[config.mk]
export PLATFORM = asap7
export DESIGN_NAME = apple_spawn_ctrl
export DESIGN_NICKNAME = d
export VERILOG_FILES = /design/src/rtl/apple_spawn_ctrl.sv
export SDC_FILE = /design/constraint.sdc
export NUM_CORES = 1
export LEC_CHECK = 0
export ABC_AREA = 1
export BUFFER_PORTS_ARGS = -buffer_cell BUFx2_ASAP7_75t_R
export CAP_MARGIN = 40
export CORE_AREA = 1 1 28.8 26.2
export CORNER = BC
export CTS_CLUSTER_SIZE = 12
export DETAILED_ROUTE_END_ITERATION = 7
export DIE_AREA = 0 0 29.8 27.2
export PLACE_DENSITY = 0.66
export SLEW_MARGIN = 20
export SYNTH_ARGS = -nofsm -noshare
export SYNTH_HDL_FRONTEND = slang
export SYNTH_SLANG_ARGS = --single-unit
[constraint.sdc]
# times in ps, capacitances in fF
create_clock -name clk -period 459 [get_ports clk]
set_input_delay 68.85 -clock clk [delete_from_list [all_inputs] [get_ports clk]]
set_output_delay 68.85 -clock clk [all_outputs]
set_load 2 [all_outputs]
[src/rtl/apple_spawn_ctrl.sv]
// Apple placement sequencer for the 16x16 LED snake board: random candidate search, apple latch, score/win tracking.
// Build option APPLE_SCAN_FALLBACK_EN adds a linear board scan after MAX_TRIES rejected random candidates.
module apple_spawn_ctrl #(
   parameter int MAX_TRIES = 8,
   parameter int SCORE_MAX = 63
) (
   input  logic                clk,
   input  logic                reset,
   input  logic                eat,
   input  logic [3:0]          rnd_row,
   input  logic [3:0]          rnd_col,
   input  logic [15:0][15:0]   snake_pixels,
   output logic                lfsr_en,
   output logic                apple_valid,
   output logic [3:0]          apple_row,
   output logic [3:0]          apple_col,
   output logic [15:0][15:0]   red_pixels,
   output logic [5:0]          score,
   output logic                game_won,
   output logic                board_full
);

   // state | meaning
   // SEEK  | step both LFSRs for a fresh candidate
   // CHECK | test candidate against snake body
   // HOLD  | apple placed, waiting for eat
   // DONE  | game over (won or board full), frozen until reset
   // SCAN  | linear fallback search over all cells (fallback build only)
`ifdef APPLE_SCAN_FALLBACK_EN
   typedef enum logic [2:0] {SEEK, CHECK, HOLD, DONE, SCAN} state_t;
`else
   typedef enum logic [2:0] {SEEK, CHECK, HOLD, DONE} state_t;
`endif

   localparam logic [4:0] TRY_LIM   = 5'(MAX_TRIES);
   localparam logic [5:0] SCORE_LIM = 6'(SCORE_MAX);

   state_t              state, state_n;
   logic [3:0]          tries, tries_n;
   logic                valid_n;
   logic [3:0]          row_n, col_n;
   logic [15:0][15:0]   red_n;
   logic [5:0]          score_n;
   logic                won_n;
`ifdef APPLE_SCAN_FALLBACK_EN
   logic [7:0]          scan_idx, scan_idx_n;
   logic                full_q, full_n;
`endif

   assign lfsr_en = (state == SEEK);

   always_comb begin
      state_n = state;
      tries_n = tries;
      valid_n = apple_valid;
      row_n   = apple_row;
      col_n   = apple_col;
      red_n   = red_pixels;
      score_n = score;
      won_n   = game_won;
`ifdef APPLE_SCAN_FALLBACK_EN
      scan_idx_n = scan_idx;
      full_n     = full_q;
`endif
      case (state)
         SEEK: state_n = CHECK;
         CHECK: begin
            if (!snake_pixels[rnd_row][rnd_col]) begin
               row_n   = rnd_row;
               col_n   = rnd_col;
               valid_n = 1'b1;
               red_n   = '0;
               red_n[rnd_row][rnd_col] = 1'b1;
               tries_n = 4'd0;
               state_n = HOLD;
            end else if (({1'b0, tries} + 5'd1) == TRY_LIM) begin
`ifdef APPLE_SCAN_FALLBACK_EN
               tries_n    = tries + 4'd1;
               scan_idx_n = 8'd0;
               state_n    = SCAN;
`else
               tries_n = 4'd0;
               state_n = SEEK;
`endif
            end else begin
               tries_n = tries + 4'd1;
               state_n = SEEK;
            end
         end
         HOLD: begin
            if (eat) begin
               score_n = score + 6'd1;
               valid_n = 1'b0;
               red_n   = '0;
               if (score_n == SCORE_LIM) begin
                  won_n   = 1'b1;
                  state_n = DONE;
               end else begin
                  state_n = SEEK;
               end
            end
         end
`ifdef APPLE_SCAN_FALLBACK_EN
         SCAN: begin
            if (!snake_pixels[scan_idx[7:4]][scan_idx[3:0]]) begin
               row_n      = scan_idx[7:4];
               col_n      = scan_idx[3:0];
               valid_n    = 1'b1;
               red_n      = '0;
               red_n[scan_idx[7:4]][scan_idx[3:0]] = 1'b1;
               tries_n    = 4'd0;
               scan_idx_n = 8'd0;
               state_n    = HOLD;
            end else if (scan_idx == 8'hFF) begin
               full_n  = 1'b1;
               state_n = DONE;
            end else begin
               scan_idx_n = scan_idx + 8'd1;
            end
         end
`endif
         default: state_n = state;
      endcase
   end

   always_ff @(posedge clk) begin
      if (reset) begin
         state       <= SEEK;
         tries       <= 4'd0;
         apple_valid <= 1'b0;
         apple_row   <= 4'd0;
         apple_col   <= 4'd0;
         red_pixels  <= '0;
         score       <= 6'd0;
         game_won    <= 1'b0;
`ifdef APPLE_SCAN_FALLBACK_EN
         scan_idx    <= 8'd0;
         full_q      <= 1'b0;
`endif
      end else begin
         state       <= state_n;
         tries       <= tries_n;
         apple_valid <= valid_n;
         apple_row   <= row_n;
         apple_col   <= col_n;
         red_pixels  <= red_n;
         score       <= score_n;
         game_won    <= won_n;
`ifdef APPLE_SCAN_FALLBACK_EN
         scan_idx    <= scan_idx_n;
         full_q      <= full_n;
`endif
      end
   end

`ifdef APPLE_SCAN_FALLBACK_EN
   assign board_full = full_q;
`else
   assign board_full = 1'b0;
`endif

endmodule

; ---- Yosys cells after proc, flatten, opt, wreduce, memory -nomap -nowiden
; Cells that the tools add are included.
[op_classes]
n_addsub = 1
bitwise_logic = 1
n_reduce_logical = 10
n_lt_le_gt_ge = 4
mux = 18
eq_ne = 5
[ops]
columns = operator, n
row1 = $mux 256, 2
row2 = $pmux 256 s2, 1
row3 = $bmux 16 s4, 1
row4 = $demux 16 s4, 1
row5 = $mux 16, 2
row6 = $lt 4x5->1 const B, 2
row7 = $pmux 3 s3, 1
row8 = $ge 4x1->1 const B, 2
row9 = $add 6x1->6 const B, 1
row10 = $eq 6x6->1 const B, 1
row11 = $reduce_and 2->1, 3
row12 = $reduce_and 3->1, 2
row13 = $bmux 1 s4, 1
row14 = $demux 1 s4, 1
row15 = $mux 1, 4
row16 = $mux 2, 2
row17 = $ne 2x2->1 const B, 2
row18 = $eq 3x1->1 const B, 1
row19 = $eq 3x2->1 const B, 1
row20 = $logic_not 3->1, 1
row21 = $mux 3, 1
row22 = $reduce_bool 3->1, 1
row23 = $logic_and 1x1->1, 2
row24 = $pmux 1 s2, 1
row25 = 2 further kinds, 2
[word_totals]
register_bits = 275
output_inout_bits = 274

; ---- Longest topological paths before layout
; Gate-level depths: netlist (run 1).
[depth]
depth_word = 8
depth_mapped = 17
mapped_depth_nobuf = 14

; ---- Worst setup path before layout (run 1)
; No wires, ideal clock.
[synth_timing]
path_type = input to register
start = input port rnd_row[0]
end = register red_pixels[224] (netlist name)
path_stages = 17
t_required_ps = 443.6
slack_ps = 144.8
arrival_time_ps = 298.8
setup_ps = 15.4
n_path_buf = 5
path_cell_list = BUFx6f BUFx6f BUFx3 NAND2x1 AOI21x1 OAI21x1 NAND2x1 OAI21x1 NAND2x1 OAI21x1 NAND3x1 INVx1 NAND2x2 BUFx12f BUFx12f AOI21x1 NOR2x2
[synth_via]
elab_chain_cells = 6
elab_cells_between_ends = 13
classes_between = 2 x order compare / 1 x eq/ne / 8 x mux / 2 x reduce/logical
[synth_lines]
columns = element, line
row1 = start: declaration, 10  ; input logic [3:0] rnd_row,
row2 = $bmux 16 s4 (tied with other cells), 68  ; if (!snake_pixels[rnd_row][rnd_col]) begin
row3 = $mux 16 (implied by the code) / $logic_and 1x1->1 (equally long branches), "68, 73"
row4 = $bmux 1 s4 / $mux 16 (equally long branches), "68, 73"
row5 = $mux 1 (implied by the code) / $demux 16 s4 (equally long branches), "68, 73"
row6 = $ne 2x2->1 (no source line) / $mux 256 (equally long branches), n/a
row7 = $reduce_and 3->1 (no source line) / $pmux 256 s2 (equally long branches), n/a
row8 = end signal: assignment, 146  ; red_pixels <= red_n;
row9 = end: declaration, 17  ; output logic [15:0][15:0] red_pixels,
; Parallel ways exist; a longest one is shown, timed or not. The select of a mux whose other input is x is not followed.
; A chain may end at the register's enable or synchronous reset.

; ---- Worst setup path in the final report (run 1)
[layout_timing]
start = input port rnd_row[1]
end = register red_pixels[59] (netlist name)
; Same word-level chain as after synthesis.

==> results of run 1 <==
[state kept, by name, indices dropped and copies added, names as in the netlist]
name	count
state	2
game_won	1
apple_row	4
score	6
apple_valid	1
apple_col	4
red_pixels	256
[metal layers]
| layer | vias to the layer above | wire length, um | share of wire, % | global-route usage [%] |
|---|---|---|---|---|
| M5 | 0 | 256 | 3.2 | 2.025 |
| M6 | 0 | 0 | 0 | 0 |
| M1 | 8331 | - | - | - |
| M7 | - | 0 | 0 | 0 |
| M2 | 11840 | 3063 | 38 | 26.95 |
| M3 | 1317 | 3874 | 48 | 24.01 |
| M4 | 286 | 895 | 11 | 4.375 |
[cells by family (layout without fill, tap and decap cells)]
kind of cell,Yosys count,in the layout,synth area share [%]
AOI/OAI and AO/OA,728,728,29.94
buffers and inverters,620,1070,14.30
DFF,274,274,27.67
other,1,1,0.01515
and+or+nand+nor,789,789,28.07
[cell type report]
| type | instances | share of cell area (%) |
|---|---|---|
| clock buffer | 27 | 2.423 |
| clock inverter | 1 | 0.1145 |
| inverter | 429 | 5.727 |
| multi-input combinational | 1517 | 50.62 |
| sequential | 274 | 24.14 |
| tap | 233 | 2.053 |
| tie | 1 | 0.01322 |
| timing repair buffer | 613 | 14.91 |
[cell usage after synthesis, drive strengths merged]
library cell,instances
INV,429
TIELO,1
AO21,7
OA21,3
DFFHQN,274
OAI22,62
NAND3,1
OA211,1
NOR2,518
OAI21,350
AND2,35
AND4,1
BUF,191
AOI21,305
NAND2,210
AND3,24
[power by group]
group | switching (W) | total (W) | internal (W)
Clock | 0.000364 | 0.000865 | 0.000501
Sequential | 0.0000448 | 0.00122 | 0.00117
Combinational | 0.000939 | 0.00152 | 0.000581
Total | 0.00135 | 0.00360 | 0.00226
[worst paths after layout]
| path | from | endpoint | slack, ps | cells past startpoint |
|---|---|---|---|---|
| setup / recovery | rnd_row[1] | red_pixels[59] | 50 | 16 |
| hold / removal | rnd_col[1] | apple_col[1] | 15 | 3 |
| setup reg to reg | state[1] | red_pixels[59] | 120 | 8 |
| hold reg to reg | score[4] | score[4] | 45 | 2 |
[worst max-delay path: stages]
cell,delay [ps]
BUFx2,30
INVx5,10
BUFx3,47
NOR2x1,28
AO21x1,20
OAI21x1,8
NAND2x1,13
OAI21x1,10
NAND2x1,11
OAI21x1,9
NAND2x1,16
OAI21x1,18
BUFx24,31
BUFx16f,22
OAI21x1,35
NOR2x2,10
[what timing repair did]
action | CTS | global route
hold buffers | 1 | 0
setup buffers | 0 | 0
hold endpoints to repair | 1 | 0
endpoints found under the setup margin | 0 | 0
[stage by stage]
step / instances / cell area [um^2] / utilization, % / total power (W)
global placement: 3054 / 319.8 / 45.89 / 0.002739
detailed placement: 3061 / 321.3 / 46.10 / 0.002754
finish: 3095 / 331.0 / 47.49 / 0.003604
floorplan: 2412 / 288.8 / - / 0.002478
global route: 3095 / 331.0 / 47.49 / 0.003714
CTS: 3090 / 329.8 / 47.32 / 0.003604
==> metrics.md, run 1 <==
| Metric | Value |
|---|---|
| Sequential Area | about 80 um^2 |
| Commonest non-fill, non-tap cell in the layout | BUFx2 |
| MaxCap Viol Count | 0 |
| PwrDens | approximately 11000 nW/um^2 |
| Final setup violation count | 0 |
| Worst slew pin tran | just under 200 ps |
| Top-area cell type share of the netlist area | 27.67% |
| Largest net degree at the start of global routing | between 100 and 150 |
| Fill cell count | roughly 3600 |
| Drt drc | 0 |
| Clock Latency Late Sink | ~75 ps |
| Register area share after synthesis | 27.67% |
| Clk_skew | between 9 and 10 ps |
| Deepest clock path buffer count | 3 |
| Largest area contributor in the netlist | DFFHQNx1 |
| Die width | 29.80 um |
| Core footprint | about 700 um^2 |
| Post-Syn Nets | 2679 |
| Clock root cell | BUFx8 |
| Critical path class | in -> reg |
| Clk slew on worst S/H paths | just under 10 ps |
| #FFs+latches synth | 274 |
| CTS H-tree lvls | 1 |
| Multi-input logic area | about 170 um^2 |
| Share of layout cells above drive strength 1 | between 30% and 40% |
| Max-slew violations | 0 |
| TritonCTS Buffers | 26 |
| Placed wire-length estimate | between 6000 and 7000 um |
| TritonRoute pass-1 iters | 4 |
| Fin. Hold Viols | 0 |
| Critical Path End Type | flip-flop |
| Mean post-synth cell area | about 0.12 um^2 |
| Grt ovf | 0 |
| LEAKAGE | 188.6 nW |
| Vias in the first global route | 20410 |
| DR vias | 21770 |
| Post-DRT Antenna Nets | 0 |
| Worst-path fanout max | between 80 and 90 |
| Area delta synth->final | 14.61% |
| Cell row count | between 90 and 100 |
| Via/cell ratio | roughly 7 |
| Worst Hold Class | in -> reg |
| Max Fclk | around 2.4 GHz |
| Ant. Diodes | 0 |
| First-pass GRT wire length | 11930 um |
| Final worst slack | just under 50 ps |
| Ys Warns | 1 |
| Setup TNS | 0 ps |
| Drt total wl | a little over 8000 um |
| CP Data Arrival Time | 474 ps |
| I/O pin cnt | roughly 540 |
| Status | finished clean |
| Chip Height | around 27 um |
| Post-Synthesis Cells | roughly 2400 |
| # resized after CTS | 0 |
| Area contributors post-synth | DFFHQNx1 28%, OAI21x1 14%, AOI21x1 12% |
| Starting Density | 41.44% |
| Commonest cells after routing, fill and taps aside | 540 x BUFx2, 423 x INVx1, 350 x OAI21x1 |
| Mapped Area | a little under 300 um^2 |
| Max IR drop VDD | roughly 4 mV |
| Period utilization | between 80% and 90% |
| Iteration-0 DRC Markers | between 300 and 400 |
| Setup crit start kind | input port |
| Total Routing Usage GR | a little under an eighth |
| Slew headroom | roughly 38% |
| Layout net count | 3129 |
| CTS tree | done |
| Hold Worst Slack | 15.22 ps |
| Worst Path Required | approximately 520 ps |
| Yosys cell types | 28 |
| Port Buf Inserts | 539 |
| CTS Sinks | 274 |
| RSZ-0062 raised after global routing | no |
| Post-DR wirelength/cell | roughly 2.6 um |
| Die area | between 800 and 900 um^2 |
| Post-place setup slack | between 40 and 50 ps |
| Placer Congestion | between 0.5 and 0.6 |
| Min cycle time layout | about 410 ps |
(Power assumes the default switching activity.)
==> run 2, diff against run 1 <==
==> constraint.sdc (replaced) <==
# times in ps, capacitances in fF
create_clock -name clk -period 459 [get_ports clk]
set_input_delay 22.95 -clock clk [delete_from_list [all_inputs] [get_ports clk]]
set_output_delay 22.95 -clock clk [all_outputs]
set_load 2 [all_outputs]
==> metrics.md, run 2 (synthesized netlist as in run 1, its figures left out) <==
| Metric | Value |
|---|---|
| Post-DR wirelength/cell | roughly 2.6 um |
| Iteration-0 DRC Markers | about 240 |
| Commonest cells after routing, fill and taps aside | 569 x BUFx2, 423 x INVx1, 350 x OAI21x1 |
| Final worst slack | about 96 ps |
| CTS Sinks | 274 |
| Non-Filler Instances | between 3000 and 4000 |
| Vias in the first global route | 20550 |
| Ant. Diodes | 0 |
| Worst slew pin tran | between 200 and 300 ps |
| CTS tree | done |
| Min cycle time layout | ~360 ps |
| Drt total wl | between 8000 and 9000 um |
| Die width | around 30 um |
| Largest net degree at the start of global routing | 89 |
| RSZ-0062 raised after global routing | no |
| Placed cell count | 3057 |
| Layout net count | between 3000 and 4000 |
| Chip Height | 27.20 um |
| Reg with most FFs | red_pixels |
| DR vias | between 20000 and 25000 |
| Area delta synth->final | 15.10% |
| Cell row count | between 90 and 100 |
| Commonest non-fill, non-tap cell in the layout | BUFx2 |
| Grt ovf | 0 |
| Total Routing Usage GR | between 10% and 20% |
| Hold Worst Slack | approximately 7.0 ps |
| Drt drc | 0 |
| Die area | roughly 810 um^2 |
| Core footprint | 697.0 um^2 |
| Critical Path End Type | flip-flop |
| Worst-path fanout max | 63 |
| Regs by FF count | red_pixels (256), score (6) |
| Share of layout cells above drive strength 1 | between 30% and 40% |
| Placed wire-length estimate | ~6300 um |
| Max IR drop VDD | about 3.8 mV |
| CTS H-tree lvls | 1 |
| Max Fclk | between 2 and 3 GHz |
| Deepest clock path buffer count | 3 |
| Worst Path Required | 520 ps |
| Clock root cell | BUFx8 |
| Worst Hold Class | in -> reg |
| CP Data Arrival Time | approximately 420 ps |
| MaxCap Viol Count | 0 |
| Final core utilization | between 40% and 50% |
| Setup TNS | 0 ps |
| Clk_skew | ~7.7 ps |
| Max reg flops | between 200 and 300 |
| Setup crit start kind | input port |
| Via/cell ratio | around 7 |
| Clock Latency Late Sink | 75 ps |
| Status | finished clean |
| Post-place setup slack | a little under 70 ps |
| Port Buf Inserts | 539 |
| Clk slew on worst S/H paths | roughly 10 ps |
| LEAKAGE | 189.6 nW |
| First-pass GRT wire length | around 12000 um |
| I/O pin cnt | between 500 and 600 |
| Slew headroom | ~14% |
| Critical path class | in -> reg |
| TritonRoute pass-1 iters | 4 |
| Post-DRT Antenna Nets | 0 |
| Period utilization | about four fifths |
| Max-slew violations | 0 |
| PwrDens | approximately 11000 nW/um^2 |
| Placer Congestion | approximately 0.58 |
| TritonCTS Buffers | 26 |
| # resized after CTS | 0 |
| Final setup violation count | 0 |
| Starting Density | about 41% |
| Fin. Hold Viols | 0 |
[run 2: cell count changes in the layout (fill, tap and decap cells not counted), sizes merged]
cell / previous run / this run
BUF: 640 / 663
[run 2: layout make-up]
type	instances	area [um^2]
repair buffers	636	50.75
inverters	429	18.95
clock buffers	27	8.019
multi-input cells	1517	167.5
fillers	3631	364.6
clock inverters	1	0.3791
well taps	233	6.794
flip-flops and latches	274	79.90
tie cells	1	0.04374
[run 2: repair_timing]
action | CTS | global route
endpoints found under the hold margin | 22 | 0
setup buffers | 0 | 0
setup endpoints to repair | 0 | 0
hold buffers | 30 | 0
[run 2: per-stage QoR]
step | instance area (um^2) | power (W)
CTS | 331.8 | 0.003605
global placement | 319.2 | 0.002729
floorplan | 288.8 | 0.002478
finish | 332.4 | 0.003598
global route | 332.4 | 0.003702
detailed placement | 321.2 | 0.002745
[run 2: worst paths after layout]
check / endpoint / start / slack, ps / cells after the start
setup / recovery: red_pixels[71] / rnd_row[0] / 96 / 16
setup reg to reg: red_pixels[184] / state[1] / 132 / 6
hold / removal: apple_col[3] / rnd_col[3] / 7 / 6
hold reg to reg: score[4] / score[4] / 45 / 2
[run 2: layer usage]
layer  vias to the layer above  global-route usage, %  wire, um
M4                         292                  4.673       933
M5                           2                  2.489       290
M1                        8376                      -         -
M6                           2                      0         0
M2                       11690                  27.12      3072
M7                           -                      0        12
M3                        1331                  24.11      3878
[run 2: power by group]
| part | total [W] | leakage [nW] | internal [W] | switching [W] |
|---|---|---|---|---|
| Clock | 0.000866 | 8.25 | 0.000501 | 0.000365 |
| Combinational | 0.00151 | 137 | 0.000573 | 0.000939 |
| Sequential | 0.00122 | 44.6 | 0.00118 | 0.0000447 |
| Total | 0.00360 | 190 | 0.00225 | 0.00135 |
[run 2: worst max-delay path: stages]
cell and delay [ps]:
BUFx2 23, INVx3 13, BUFx6f 30, NOR2x1 48, NAND2x1 19, NAND2x1 9, OAI21x1 11, NAND2x1 9
OAI21x1 10, NAND2x1 8, OAI21x1 11, NAND3x1 11, OAI21x1 33, BUFx6f 32, OAI21x1 22, NOR2x2 9
